[src/rtl/pc_gen_if.sv]
// pc_gen_if: control inputs and PC/status outputs of the PC-generation stage
interface pc_gen_if #(
    parameter int CNT_W = 32
);
    logic             i_stall;
    logic             i_br_taken;
    logic             i_jalr;
    logic [31:0]      i_target;
    logic             i_halt;
    logic             i_resume;
    logic [31:0]      o_pc;
    logic [31:0]      o_pc_plus4;
    logic             o_halted;
    logic             o_misalign;
    logic [CNT_W-1:0] o_retired;

    modport master (
        output i_stall, i_br_taken, i_jalr, i_target, i_halt, i_resume,
        input  o_pc, o_pc_plus4, o_halted, o_misalign, o_retired
    );

    modport slave (
        input  i_stall, i_br_taken, i_jalr, i_target, i_halt, i_resume,
        output o_pc, o_pc_plus4, o_halted, o_misalign, o_retired
    );
endinterface

[src/rtl/pc_gen.sv]
// pc_gen: program counter with branch/JALR redirect, stall, debug halt/resume and retire counter
// Define PC_MISALIGN_TRAP_EN to trap on redirects whose target bit 1 is set; otherwise such
// targets are word-aligned and the redirect retires normally.
module pc_gen #(
    parameter logic [31:0] RESET_VECTOR = 32'h0000_0000,
    parameter int          CNT_W        = 32
) (
    input logic     i_clk,
    input logic     i_reset,
    pc_gen_if.slave bus
);
    typedef enum logic [1:0] {RUN, HALT, TRAP} state_t;

    state_t           state_q, state_d;
    logic [31:0]      pc_q, pc_d, pc_plus4, target;
    logic [CNT_W-1:0] cnt_q, cnt_d;
    logic             redirect, misalign;

    assign pc_plus4       = pc_q + 32'd4;
    assign redirect       = bus.i_jalr | bus.i_br_taken;
    assign target         = bus.i_jalr ? {bus.i_target[31:1], 1'b0} :
                            bus.i_br_taken ? bus.i_target : pc_plus4;
    assign misalign       = redirect & target[1];

    assign bus.o_pc       = pc_q;
    assign bus.o_pc_plus4 = pc_plus4;
    assign bus.o_retired  = cnt_q;
    assign bus.o_halted   = state_q != RUN;
`ifdef PC_MISALIGN_TRAP_EN
    assign bus.o_misalign = state_q == TRAP;
`else
    assign bus.o_misalign = 1'b0;
`endif

    // architectural state: PC, retire count and run/halt/trap mode
    always_ff @(posedge i_clk or negedge i_reset) begin
        if (!i_reset) begin
            state_q <= RUN;
            pc_q    <= RESET_VECTOR;
            cnt_q   <= '0;
        end else begin
            state_q <= state_d;
            pc_q    <= pc_d;
            cnt_q   <= cnt_d;
        end
    end

    // next mode, next PC and retire decision; halt outranks stall, stall outranks redirect
    always_comb begin
        state_d = state_q;
        pc_d    = pc_q;
        cnt_d   = cnt_q;
        case (state_q)
            RUN: begin
                if (bus.i_halt) begin
                    state_d = HALT;
                end else if (!bus.i_stall) begin
                    if (misalign) begin
`ifdef PC_MISALIGN_TRAP_EN
                        state_d = TRAP;
`else
                        pc_d  = {target[31:2], 2'b00};
                        cnt_d = cnt_q + CNT_W'(1);
`endif
                    end else begin
                        pc_d  = target;
                        cnt_d = cnt_q + CNT_W'(1);
                    end
                end
            end
            HALT: state_d = (bus.i_resume && !bus.i_halt) ? RUN : HALT;
            TRAP: begin
                if (bus.i_resume) begin
                    state_d = RUN;
                    pc_d    = pc_plus4;
                    cnt_d   = cnt_q + CNT_W'(1);
                end
            end
            default: state_d = RUN;
        endcase
    end
endmodule

[src/flat_wrapper.sv]
// flat-port wrapper written by rule: the top's interface ports become plain ports
module pc_gen_flat 
#(
    parameter logic [31:0] RESET_VECTOR = 32'h0000_0000,
    parameter int          CNT_W        = 32
)
  (i_clk, i_reset, bus_i_stall, bus_i_br_taken, bus_i_jalr, bus_i_target, bus_i_halt, bus_i_resume, bus_o_pc, bus_o_pc_plus4, bus_o_halted, bus_o_misalign, bus_o_retired);
  pc_gen_if #(.CNT_W(CNT_W)) bus_i ();
  input logic i_clk;
  input logic i_reset;
  input wire logic [$bits(bus_i.i_stall)-1:0] bus_i_stall;
  input wire logic [$bits(bus_i.i_br_taken)-1:0] bus_i_br_taken;
  input wire logic [$bits(bus_i.i_jalr)-1:0] bus_i_jalr;
  input wire logic [$bits(bus_i.i_target)-1:0] bus_i_target;
  input wire logic [$bits(bus_i.i_halt)-1:0] bus_i_halt;
  input wire logic [$bits(bus_i.i_resume)-1:0] bus_i_resume;
  output wire logic [$bits(bus_i.o_pc)-1:0] bus_o_pc;
  output wire logic [$bits(bus_i.o_pc_plus4)-1:0] bus_o_pc_plus4;
  output wire logic [$bits(bus_i.o_halted)-1:0] bus_o_halted;
  output wire logic [$bits(bus_i.o_misalign)-1:0] bus_o_misalign;
  output wire logic [$bits(bus_i.o_retired)-1:0] bus_o_retired;
  assign bus_i.i_stall = bus_i_stall;
  assign bus_i.i_br_taken = bus_i_br_taken;
  assign bus_i.i_jalr = bus_i_jalr;
  assign bus_i.i_target = bus_i_target;
  assign bus_i.i_halt = bus_i_halt;
  assign bus_i.i_resume = bus_i_resume;
  assign bus_o_pc = bus_i.o_pc;
  assign bus_o_pc_plus4 = bus_i.o_pc_plus4;
  assign bus_o_halted = bus_i.o_halted;
  assign bus_o_misalign = bus_i.o_misalign;
  assign bus_o_retired = bus_i.o_retired;
  pc_gen #(.RESET_VECTOR(RESET_VECTOR), .CNT_W(CNT_W)) u_core (.i_clk(i_clk), .i_reset(i_reset), .bus(bus_i));
endmodule
[config.mk]
export PLATFORM = ihp-sg13g2
export DESIGN_NAME = pc_gen_flat
export DESIGN_NICKNAME = d
export VERILOG_FILES = /design/src/rtl/pc_gen_if.sv /design/src/rtl/pc_gen.sv /design/src/flat_wrapper.sv
export SDC_FILE = /design/constraint.sdc
export NUM_CORES = 1
export LEC_CHECK = 0
export BUFFER_PORTS_ARGS = -buffer_cell sg13g2_buf_2
export CAP_MARGIN = 40
export CORE_MARGIN = 25
export CORE_UTILIZATION = 30
export DETAILED_ROUTE_END_ITERATION = 7
export PLACE_DENSITY = 0.5
export SETUP_SLACK_MARGIN = 0.3
export SKIP_LAST_GASP = 1
export SYNTH_ARGS = -nofsm -noshare
export SYNTH_HDL_FRONTEND = slang
export SYNTH_SLANG_ARGS = --single-unit
[constraint.sdc]
create_clock -name i_clk -period 1.53 [get_ports i_clk]
set_input_delay 0.153 -clock i_clk [delete_from_list [all_inputs] [get_ports i_clk]]
set_output_delay 0.153 -clock i_clk [all_outputs]
set_load 0.03 [all_outputs]
### After elaboration in Yosys (flattened, before gate mapping)

Cells that the tools add are included.

* logic and storage cells: 35
* input bits: 39
* flip-flop bits (word level): 66

* add/subtract/negate cells: 2
* bitwise operators: 2
* eq/ne operators: 6
* multiplexer cells: 15
* reductions and logical operators: 7

Operator list (number)
* $mux W32: 8
* $pmux W32 S2: 2
* $add A32 B1 Y32 const B: 1
* $add A32 B3 Y32 const B: 1
* $ne A2 B2 Y1 const B: 4
* $mux W2: 3
* $pmux W2 S3: 1
* $reduce_and A4 Y1: 1
* $reduce_bool A2 Y1: 2
* $eq A2 B1 Y1 const B: 1
* $eq A2 B2 Y1 const B: 1
* $logic_not A2 Y1: 1
* $reduce_and A2 Y1: 1
* $and A1 B1 Y1: 1
* $logic_and A1 B1 Y1: 1
* $logic_not A1 Y1: 1
* $mux W1: 1
* $or A1 B1 Y1: 1

### Depth between registers and ports, before layout

Gate-level depths: netlist of the first run.

* depth in word-level cells: 8
* depth in mapped cells: 9
* gate-level depth less buffers: 5

### Worst setup path after synthesis of the first run

No wires, ideal clock.

* kind: reg2out
* start point: register u_core.pc_q[5] (netlist: u_core.bus.o_pc[5])
* end point: output port bus_o_pc_plus4[23]
* path buffers: 2
* cell stages (with the launch flop): 8
* data arrival time: 1.471 ns
* setup slack: -0.094 ns
* data required time: 1.377 ns
* path through: dfrbpq_1 buf_8 nand4_1 nor4_2 buf_8 nand4_1 or2_1 xnor2_1

* longest elaborated chain between the ends: 1

RTL lines
* start: declaration: line pc_gen.sv:15 `logic [31:0] pc_q, pc_d, pc_plus4, target;`
* start signal: assignment: line pc_gen.sv:43 `pc_q <= pc_d;`
* $add A32 B3 Y32: line pc_gen.sv:19 `assign pc_plus4 = pc_q + 32'd4;`
* end: declaration: line flat_wrapper.sv:18 `output wire logic [$bits(bus_i.o_pc_plus4)-1:0] bus_o_pc_plus4;`

Every way passes these cells.

### Final worst setup path of the first run

* start point: register u_core.pc_q[14] (netlist: u_core.bus.o_pc[14])
* end point: register u_core.pc_q[17] (netlist: u_core.bus.o_pc[17])

* longest elaborated chain between the ends: 6

RTL lines
* $add A32 B3 Y32 *: line pc_gen.sv:19
* $mux W32: line pc_gen.sv:22 `bus.i_br_taken ? bus.i_target : pc_plus4;`
* $mux W32: line pc_gen.sv:21 `assign target = bus.i_jalr ? {bus.i_target[31:1], 1'b0} :`
* $mux W32: line pc_gen.sv:57 `end else if (!bus.i_stall) begin`
* $mux W32: line pc_gen.sv:55 `if (bus.i_halt) begin`
* $pmux W32 S2 *: line pc_gen.sv:53 `case (state_q)`

Mark *: on every way between the ends. The rest lies on a longest branch, timed or not. The select of a mux whose other input is x is not followed.
A chain may end at the register's enable or synchronous reset.

==> results.py, run 1 <==
metrics = {
    "final_layout": {
        "fillCellCount": 1465,
        "drive_above_1_share_pct": 34.8,
        "multi_input_area_sq_um": 3640,
        "synthToLayoutAreaGrowth_pct": 46.5,
        "num_antenna_cells": 0,
        "finish.net_count": 788,
        "finish.cell_count_without_fillers": 762,
        "register_area_sq_um": 3230,
    },
    "placement": {
        "port_buffers": 135,
        "place.gp.congestion": 0.549,
        "post-dp-hpwl_um": 16100,
        "place_inst": 617,
    },
    "clocking": {
        "cts.clk_slew.worst_paths_ns": 0.03,
        "cts_tree": "done",
        "tritoncts_buffers": 17,
        "clock_latency_ns": 0.30,
        "cts.root.buffer_cell": "sg13g2_buf_8",
        "cts_max_level": 4,
        "cts_hold_buf": 0,
        "cts.sinks": 65,
        "cts_buffer_depth": 2,
    },
    "floorplanning": {
        "die_w_um": 206,
        "tapcells": 0,
        "initial_core_util_pct": 31.2,
        "top_level_ports": 137,
        "design.core.area_sq_um": 23500,
        "placementRows": 40,
        "die-height_um": 206,
        "floorplan.die_area_sq_um": 42600,
    },
    "hold_path": {
        "worst_hold_path_type": "primary input to flip-flop",
    },
    "pwr": {
        "p_leak_nw": 865,
        "max-vdd-ir-drop_uv": 6180,
        "pwr_density_cell_nw_per_um2": 625,
    },
    "logic_synthesis": {
        "ys_seq_elements": 65,
        "ys.warnings.count": 1,
        "ys_types": 32,
        "mappedNetlistArea_sq_um": 7330,
        "synthesized_net_count": 511,
        "synthCells": 472,
        "postSynthAreaPerCell_sq_um": 15.5,
        "sequential_share_of_the_synthesized_area_pct": 43.5,
    },
    "timing": {
        "finalHoldWorstSlack_ns": 0.0374,
        "fin_skew_ns": 0.0117,
        "timing_hold_violations_final": 0,
        "timing_max_transition_violations_final": 0,
        "clock.fmax_mhz": 599,
        "tightestPinTransition_ns": 0.305,
        "rsz0062_at_grt": "yes",
        "slew_headroom_pct": 87.8,
        "setup_viol": 27,
        "finalWorstPathRequiredPeriod_ns": 1.67,
        "layout_worst_path_cycle_share_pct": 109,
        "worst_slack_ns": -0.140,
        "fanout_violations": 1,
    },
    "routing": {
        "vias_per_cell": 5.59,
        "post-route-drc-count": 0,
        "drt_first_iter_violations": 312,
        "antenna_violating_nets_post_route": 0,
        "drt-pass1-iter-count": 4,
        "totalWireLength_um": 21500,
        "detailroute.via_count": 4258,
        "route.detailed.wl_per_inst_um": 28.2,
    },
    "setup_path": {
        "worst_ep_required_time_ns": 1.69,
        "setup.worst_path.start_class": "flip-flop",
        "timing.critical_path.arrival_ns": 1.83,
        "critPathKind": "flip-flop to flip-flop",
        "cp_max_fo": 4,
        "setup.worst_path.end_class": "flip-flop",
        "timing.reg2reg.setup_slack_ns": -0.14,
    },
    "grt": {
        "grt_start_max_net_pins": 17,
        "grt_first_pass_wirelength_um": 31800,
        "grt-ovfl-total": 0,
        "first_global_vias": 4300,
        "grt_antenna_before_repair": 0,
        "globalRouteTotalUtil_pct": 6.70,
    },
    "outcome": {
        "outcome": "finished, violations left",
        "violations": "fanout limit, setup timing",
    },
    "job": {
        "drv.max_cap_violation_count": 0,
    },
}
[kinds of logic (layout without fill, tap and decap cells)]
group,after synthesis,after routing,synth area share (%)
and+or+nand+nor,205,205,26.8
buffers and inverters,84,374,9.48
DFF,65,65,43.5
xor gates and xnor gates,61,61,12.1
AOI/OAI and AO/OA,53,53,7.30
muxes,3,3,0.743
other,1,1,0.0990
[sequential cells by signal (all words and copies together) (netlist names)]
signal / cells
u_core.bus.o_pc: 32
u_core.bus.o_retired: 32
u_core.state_q: 1
[timing repair]
item / CTS / global route
pin swaps: 36 / 36
resized for setup: 48 / 43
setup endpoints to repair: 73 / 68
cloned: 0 / 0
setup buffers: 83 / 30
[layout make-up]
class	instances	area share, %
clock buffer	17	6.98
clock inverter	15	0.761
inverter	26	1.34
multi-input combinational	322	33.9
sequential	65	30.1
tie	1	0.0676
timing repair buffer	316	26.9
[power breakdown]
| group | internal [mW] | total (mW) | switching, mW |
|---|---|---|---|
| logic | 0.660 | 1.69 | 1.03 |
| clock network | 1.59 | 2.27 | 0.676 |
| registers | 2.58 | 2.75 | 0.168 |
| total | 4.83 | 6.71 | 1.87 |
[cell usage after synthesis]
library cell,n,share of area (%)
sg13g2_dfrbpq_1,65,43
sg13g2_buf_1,49,4.9
sg13g2_nand3_1,42,5.2
sg13g2_xnor2_1,42,8.3
sg13g2_nand2_1,33,3.3
sg13g2_nand4_1,33,4.9
sg13g2_inv_1,26,1.9
sg13g2_nor2_1,24,2.4
sg13g2_o21ai_1,23,2.8
sg13g2_xor2_1,19,3.8
sg13g2_nor3_1,18,2.2
sg13g2_a21oi_1,13,1.6
sg13g2_and2_1,12,1.5
sg13g2_a22oi_1,8,1.2
sg13g2_buf_8,8,2.6
sg13g2_nor4_1,7,1.0
sg13g2_or4_1,7,1.4
sg13g2_and3_1,6,1.0
sg13g2_nand3b_1,6,1.0
sg13g2_a21o_1,5,0.87
sg13g2_and4_1,5,0.99
sg13g2_a221oi_1,4,0.79
sg13g2_nand2b_1,4,0.50
sg13g2_mux2_1,3,0.74
sg13g2_nor2b_1,2,0.25
sg13g2_or2_1,2,0.25
sg13g2_buf_2,1,0.12
sg13g2_nor3_2,1,0.22
sg13g2_nor4_2,1,0.30
sg13g2_or3_1,1,0.17
sg13g2_or3_2,1,0.20
sg13g2_tielo,1,0.099
[per-layer routing]
layer   wire [um]  GRT usage [%]
Metal5          0              0
Metal3       9620           10.7
Metal4        588         0.0832
Metal2      11300           16.6
[through the flow]
stage          worst slack (ns)  TNS (ns)  power [mW]  area, sq um  utilization (%)
6_report                 -0.140     -1.94        6.71        10700             45.7
5_1_grt                  -0.270     -5.27        7.00        10700             45.7
4_1_cts                  -0.138     -1.56        6.66        10300             43.8
3_5_place_dp             0.0140         0        4.25         8620             36.7
3_3_place_gp             0.0515         0        4.25         8620             36.7
2_1_floorplan           -0.0232   -0.0232        3.79         7540                -
[worst max-delay path, cell delays in order, from the launching register on]
cell	delay, ns
sg13g2_dfrbpq_2	0.18
sg13g2_nand4_1	0.16
sg13g2_buf_2	0.13
sg13g2_buf_2	0.08
sg13g2_nor4_2	0.16
sg13g2_buf_1	0.11
sg13g2_buf_1	0.06
sg13g2_buf_2	0.07
sg13g2_buf_2	0.07
sg13g2_buf_1	0.07
sg13g2_buf_1	0.06
sg13g2_buf_1	0.06
sg13g2_buf_2	0.08
sg13g2_nand4_1	0.11
sg13g2_o21ai_1	0.06
sg13g2_a21oi_1	0.08
[final timing paths]
path                                          start             endpoint  depth (start not counted)
worst max-delay path            u_core.bus.o_pc[14]  u_core.bus.o_pc[17]                         15
worst min-delay path                bus_i_target[2]   u_core.bus.o_pc[2]                          3
worst max register to register  u_core.bus.o_pc[14]  u_core.bus.o_pc[17]                         15
worst min register to register   u_core.bus.o_pc[1]   u_core.bus.o_pc[1]                          2
max in group asynchronous                   i_reset   u_core.bus.o_pc[3]                          3
min in group asynchronous                   i_reset  u_core.bus.o_pc[12]                          1
[cell usage in the layout, fill, tap and decap left out, types with 6 or more instances in the layout]
cell	n
sg13g2_dfrbpq_1	41
sg13g2_xnor2_1	42
sg13g2_dfrbpq_2	24
sg13g2_and2_1	9
sg13g2_buf_16	16
sg13g2_nor3_1	10
sg13g2_nand2_1	30
sg13g2_buf_1	132
sg13g2_inv_1	40
sg13g2_buf_8	15
sg13g2_a21oi_1	11
sg13g2_xor2_1	19
sg13g2_nand3_1	42
sg13g2_nor3_2	9
sg13g2_nand4_1	33
sg13g2_buf_4	10
sg13g2_nor4_2	8
sg13g2_buf_2	160
sg13g2_nand3b_1	6
sg13g2_nor2_2	9
sg13g2_o21ai_1	23
sg13g2_or4_1	7
sg13g2_nor2_1	15
sg13g2_a22oi_1	8
(Power assumes the default switching activity.)
==> inputs of run 2 (changes only) <==
--- a/config.mk
+++ b/config.mk
@@ -10,7 +10,7 @@
 export CORE_MARGIN = 25
 export CORE_UTILIZATION = 30
 export DETAILED_ROUTE_END_ITERATION = 7
-export PLACE_DENSITY = 0.5
+export PLACE_DENSITY = 0.63
 export SETUP_SLACK_MARGIN = 0.3
 export SKIP_LAST_GASP = 1
 export SYNTH_ARGS = -nofsm -noshare
==> run 2 against run 1 <==
Net effect:
- the flow still finishes with violations (fanout limit, setup timing)
- sequential share of layout area is 1.1 points higher
- sequential cell count unchanged
- combinational power shrank 7%
- highest routed layer is now Metal5
- non-clock buffer count shrank 38
- global-route usage shrank 0.31 points
- design area fell by 3.5%
- critical path type is now flip-flop to output port
- critical path depth decreased by 8
- power is 1.3% lower
==> results.py, run 2 (synthesis results as in run 1) <==
metrics = {
    "timing": {
        "timing_hold_violations_final": 0,
        "tightestPinTransition_ns": 0.332,
        "rsz0062_at_grt": "yes",
        "fanout_violations": 1,
        "layout_worst_path_cycle_share_pct": 109,
        "slew_headroom_pct": 86.8,
        "finalWorstPathRequiredPeriod_ns": 1.66,
        "timing_max_transition_violations_final": 0,
        "clock.fmax_mhz": 601,
        "setup_viol": 17,
        "worst_slack_ns": -0.133,
        "fin_skew_ns": 0.0102,
    },
    "clocking": {
        "cts.sinks": 65,
        "cts_tree": "done",
        "cts.root.buffer_cell": "sg13g2_buf_8",
        "cts_buffer_depth": 2,
        "cts.clk_slew.worst_paths_ns": 0.03,
        "cts_max_level": 4,
        "cts_hold_buf": 0,
        "tritoncts_buffers": 17,
        "clock_latency_ns": 0.30,
    },
    "hold_path": {
        "holdPathStages": 2,
        "worst_hold_path_type": "primary input to flip-flop",
        "worst_hold_startpoint": "bus_i_halt",
        "hold_path_end": "u_core.state_q[0]",
    },
    "placement": {
        "post-dp-hpwl_um": 16000,
        "port_buffers": 135,
        "place.gp.congestion": 0.563,
    },
    "setup_path": {
        "worst_ep_required_time_ns": 1.38,
        "timing.critical_path.arrival_ns": 1.51,
        "setup.worst_path.end_class": "output port",
        "critical_register_to_register_path_startpoint": "u_core.bus.o_pc[5]",
        "timing.reg2reg.setup_slack_ns": -0.08,
        "cp_max_fo": 6,
        "worst-r2r-cell-count": 12,
        "setup.worst_path.start_class": "flip-flop",
        "reg2reg_to": "u_core.bus.o_pc[21]",
        "critPathKind": "flip-flop to output port",
        "crit_path_start": "u_core.bus.o_pc[5]",
    },
    "routing": {
        "vias_per_cell": 5.79,
        "route.detailed.wl_per_inst_um": 29.1,
        "drt-pass1-iter-count": 4,
        "totalWireLength_um": 21100,
        "antenna_violating_nets_post_route": 0,
        "post-route-drc-count": 0,
        "detailroute.via_count": 4189,
        "drt_first_iter_violations": 252,
    },
    "pwr": {
        "pwr-share-comb_pct": 23.8,
        "p_seq_share_pct": 41.9,
        "design_power_total_mw": 6.62,
        "p_sw_mw": 1.85,
        "clock_power_share_pct": 34.3,
        "max-vdd-ir-drop_uv": 12000,
        "power.internal_mw": 4.77,
        "pwr_density_cell_nw_per_um2": 639,
        "p_leak_nw": 887,
        "swShare_pct": 28.0,
    },
    "final_layout": {
        "synthToLayoutAreaGrowth_pct": 41.4,
        "final_util_pct": 44.1,
        "layout.cells.most_common_list": "148 x sg13g2_buf_2, 105 x sg13g2_buf_1, 42 x sg13g2_nand3_1, 42 x sg13g2_xnor2_1, 40 x sg13g2_inv_1",
        "finish.net_count": 750,
        "register_area_sq_um": 3230,
        "multi_input_area_sq_um": 3590,
        "layout.cells.most_common": "sg13g2_buf_2",
        "num_antenna_cells": 0,
        "fillCellCount": 1462,
        "drive_above_1_share_pct": 34.5,
    },
    "outcome": {
        "outcome": "finished, violations left",
        "violations": "fanout limit, setup timing",
    },
    "floorplanning": {
        "placementRows": 40,
        "floorplan.die_area_sq_um": 42600,
        "tapcells": 0,
        "design.core.area_sq_um": 23500,
        "top_level_ports": 137,
        "initial_core_util_pct": 31.2,
        "die_w_um": 206,
        "die-height_um": 206,
    },
    "grt": {
        "first_global_vias": 4205,
        "globalRouteTotalUtil_pct": 6.38,
        "grt_first_pass_wirelength_um": 30300,
        "grt-ovfl-total": 0,
        "grt_antenna_before_repair": 0,
        "grt_start_max_net_pins": 17,
    },
    "job": {
        "drv.max_cap_violation_count": 0,
    },
}
-- run 2: changes by cell type in the layout (fill, tap and decap cells not counted), sizes merged --
cell and delta:
buf -38
-- run 2: area by class of cell --
cell class / count / area share [%]
clock buffers: 17 / 7.23
clock inverters: 15 / 0.788
inverters: 26 / 1.38
multi-input cells: 322 / 34.6
flip-flops and latches: 65 / 31.2
tie cells: 1 / 0.0700
repair buffers: 278 / 24.7
-- run 2: how the worst max path moves through the flow --
stage                               end  cells after the start
finish               bus_o_pc_plus4[23]                      7
global route         bus_o_pc_plus4[23]                      7
global placement    u_core.bus.o_pc[11]                      8
floorplan            bus_o_pc_plus4[23]                      8
CTS                  bus_o_pc_plus4[23]                      7
detailed placement  u_core.bus.o_pc[13]                      8
-- run 2: metrics by stage --
stage               cells  hold WS, ns  setup TNS, ns  setup slack [ns]  cell area, sq um
floorplan             472        0.250        -0.0232           -0.0232              7540
global placement      610        0.265              0            0.0792              8540
detailed placement    611        0.279              0            0.0423              8550
CTS                   690       0.0305          -1.74            -0.164              9940
global route          724       0.0166          -2.92            -0.229             10400
finish                724       0.0454          -1.41            -0.133             10400
-- run 2: power by group through the flow --
stage | logic (mW) | clock network, mW | registers [mW]
3_5_place_dp | 1.44 | 0 | 2.81
6_report | 1.58 | 2.27 | 2.78
2_1_floorplan | 0.857 | 0 | 2.94
4_1_cts | 1.54 | 2.31 | 2.78
5_1_grt | 1.70 | 2.39 | 2.80
3_3_place_gp | 1.43 | 0 | 2.80
-- run 2: metal layers --
metal | GRT usage, % | vias up | part of all wire (%) | wire length, um
Metal5 | 0 | - | 0.019 | 4
Metal4 | 0 | 2 | 1.2 | 248
Metal3 | 10.2 | 56 | 45 | 9470
Metal2 | 15.9 | 1966 | 54 | 11300
Metal1 | - | 2165 | - | -
-- run 2: critical path, stage by stage (launching register included) --
cell and delay, ns:
sg13g2_dfrbpq_2 0.19, sg13g2_nand4_1 0.18, sg13g2_nor4_2 0.22, sg13g2_buf_8 0.14, sg13g2_nand4_1 0.13, sg13g2_or2_1 0.15
sg13g2_xnor2_1 0.08, sg13g2_buf_2 0.14
-- run 2: repair_timing --
action / CTS / global route
setup buffers: 47 / 34
endpoints found under the setup margin: 76 / 70
pin swaps: 33 / 30
gates resized for setup: 46 / 33
==> inputs of run 3 (changes only) <==
--- a/config.mk
+++ b/config.mk
@@ -12,7 +12,6 @@
 export DETAILED_ROUTE_END_ITERATION = 7
 export PLACE_DENSITY = 0.63
 export SETUP_SLACK_MARGIN = 0.3
-export SKIP_LAST_GASP = 1
 export SYNTH_ARGS = -nofsm -noshare
 export SYNTH_HDL_FRONTEND = slang
 export SYNTH_SLANG_ARGS = --single-unit
==> run 3 against run 2 <==
Net effect:
- the flow still finishes with violations (fanout limit, setup timing)
- critical path type unchanged
- die area unchanged
- via count up 0.29%
- critical endpoint unchanged
- sequential power about the same
==> results.py, run 3 (synthesis results as in run 1) <==
metrics = {
    "pwr": {
        "pwr_density_cell_nw_per_um2": 636,
        "clock_power_share_pct": 34.3,
        "p_seq_share_pct": 41.9,
        "power.internal_mw": 4.77,
        "pwr-share-comb_pct": 23.8,
        "max-vdd-ir-drop_uv": 12000,
        "p_sw_mw": 1.86,
        "p_leak_nw": 885,
        "swShare_pct": 28.0,
    },
    "routing": {
        "drt_first_iter_violations": 212,
        "route.detailed.wl_per_inst_um": 29.2,
        "antenna_violating_nets_post_route": 0,
        "totalWireLength_um": 21200,
        "post-route-drc-count": 0,
        "vias_per_cell": 5.80,
        "drt-pass1-iter-count": 4,
        "detailroute.via_count": 4201,
    },
    "clocking": {
        "cts_buffer_depth": 2,
        "cts.sinks": 65,
        "cts_max_level": 4,
        "tritoncts_buffers": 17,
        "cts.clk_slew.worst_paths_ns": 0.03,
        "cts_tree": "done",
        "cts_hold_buf": 0,
        "cts.root.buffer_cell": "sg13g2_buf_8",
        "clock_latency_ns": 0.30,
    },
    "floorplanning": {
        "die-height_um": 206,
        "tapcells": 0,
        "initial_core_util_pct": 31.2,
        "placementRows": 40,
        "top_level_ports": 137,
        "design.core.area_sq_um": 23500,
        "floorplan.die_area_sq_um": 42600,
        "die_w_um": 206,
    },
    "setup_path": {
        "timing.critical_path.cells": "nand4_1, nor4_2, buf_8, nand4_1, or2_1, xnor2_1, buf_2",
        "critPathKind": "flip-flop to output port",
        "timing.critical_path.buf_inv": 2,
        "cp_max_fo": 6,
        "setup.worst_path.start_class": "flip-flop",
        "timing.critical_path.max_delay_family": "simple AND/OR/NAND/NOR gates",
        "worst_ep_required_time_ns": 1.38,
        "cpPeakStageDelay_ns": 0.22,
        "timing.critical_path.mode_cell": "sg13g2_nand4_1",
        "critical_register_to_register_path_startpoint": "u_core.bus.o_pc[5]",
        "crit_path_start": "u_core.bus.o_pc[5]",
        "setup.worst_path.end_class": "output port",
        "timing.critical_path.arrival_ns": 1.51,
        "critical_path.slowest_cell": "sg13g2_nor4_2",
    },
    "grt": {
        "grt_start_max_net_pins": 17,
        "grt-ovfl-total": 0,
        "globalRouteTotalUtil_pct": 6.38,
        "grt_first_pass_wirelength_um": 30300,
        "grt_antenna_before_repair": 0,
        "first_global_vias": 4205,
    },
    "timing": {
        "clock.fmax_mhz": 600,
        "setup_viol": 17,
        "timing_hold_violations_final": 0,
        "finalHoldWorstSlack_ns": 0.0447,
        "finalWorstPathRequiredPeriod_ns": 1.67,
        "rsz0062_at_grt": "yes",
        "layout_worst_path_cycle_share_pct": 109,
        "timing_max_transition_violations_final": 0,
        "tightestPinTransition_ns": 0.335,
        "setup-tns-final_ns": -1.45,
        "worst_slack_ns": -0.136,
        "slew_headroom_pct": 86.7,
        "fanout_violations": 1,
        "fin_skew_ns": 0.0103,
    },
    "job": {
        "drv.max_cap_violation_count": 0,
    },
    "final_layout": {
        "layout.cells.most_common": "sg13g2_buf_2",
        "finish.cell_count_without_fillers": 724,
        "drive_above_1_share_pct": 35.2,
        "final_util_pct": 44.3,
        "finish.net_count": 750,
        "layout.cells.most_common_list": "147 x sg13g2_buf_2, 104 x sg13g2_buf_1, 42 x sg13g2_nand3_1, 42 x sg13g2_xnor2_1, 40 x sg13g2_inv_1",
        "num_antenna_cells": 0,
        "synthToLayoutAreaGrowth_pct": 42.2,
    },
    "placement": {
        "post-dp-hpwl_um": 16000,
        "port_buffers": 135,
        "place.gp.congestion": 0.563,
        "place_inst": 611,
    },
    "outcome": {
        "outcome": "finished, violations left",
        "violations": "fanout limit, setup timing",
    },
    "hold_path": {
        "worst_hold_path_type": "primary input to flip-flop",
        "worst_hold_startpoint": "bus_i_halt",
    },
}
run 3: worst register-to-register path, stage by stage, from the launching register on:
cell             delay, ns
sg13g2_dfrbpq_2       0.19
sg13g2_nand4_1        0.18
sg13g2_buf_1          0.13
sg13g2_or3_2          0.21
sg13g2_nor4_2         0.18
sg13g2_buf_1          0.11
sg13g2_buf_1          0.06
sg13g2_buf_1          0.06
sg13g2_buf_1          0.06
sg13g2_buf_1          0.06
sg13g2_buf_1          0.06
sg13g2_o21ai_1        0.06
sg13g2_a221oi_1       0.13
run 3: metrics by stage:
stage	total power, mW	instance area, sq um	worst slack, ns
5_1_grt	6.90	10400	-0.229
4_1_cts	6.63	9940	-0.164
3_3_place_gp	4.23	8540	0.0792
3_5_place_dp	4.25	8550	0.0423
2_1_floorplan	3.79	7540	-0.0232
6_report	6.63	10400	-0.136
run 3: power by group through the flow:
stage	Combinational, mW	Clock, mW	Sequential [mW]
final	1.58	2.28	2.78
after global routing	1.71	2.39	2.80
after global placement	1.43	0	2.80
after CTS	1.54	2.31	2.78
after detailed placement	1.44	0	2.81
after floorplan	0.857	0	2.94
run 3: final cells by class:
cell class                      count  area, sq um
Fill cell                        1454        13100
Sequential cell                    65         3230
Clock buffer                       17          749
Inverter                           26          143
Timing Repair Buffer              278         2590
Clock inverter                     15         81.6
Tie cell                            1         7.26
Multi-Input combinational cell    322         3620
run 3: repair_timing:
item,4_1_cts,5_1_grt
cloned,0,0
gates resized for setup,46,41
endpoints found under the setup margin,76,70
pin swaps,33,36
setup buffers,47,34
run 3: final timing paths:
| kind | endpoint | slack (ns) | cells past startpoint |
|---|---|---|---|
| max reg2reg | u_core.bus.o_pc[21] | -0.08 | 12 |
| max | bus_o_pc_plus4[23] | -0.14 | 7 |
| max in group asynchronous | u_core.bus.o_pc[18] | 0.85 | 4 |
| min reg2reg | u_core.bus.o_retired[12] | 0.29 | 1 |
| min | u_core.state_q[0] | 0.04 | 2 |
| min in group asynchronous | u_core.bus.o_pc[5] | 0.08 | 1 |
run 3: layer usage:
metal / vias to the layer above / wire length, um / GRT usage, %
Metal1: 2168 / - / -
Metal3: 63 / 9510 / 10.2
Metal4: 0 / 299 / 0
Metal2: 1970 / 11300 / 15.9
Metal5: - / 0 / 0
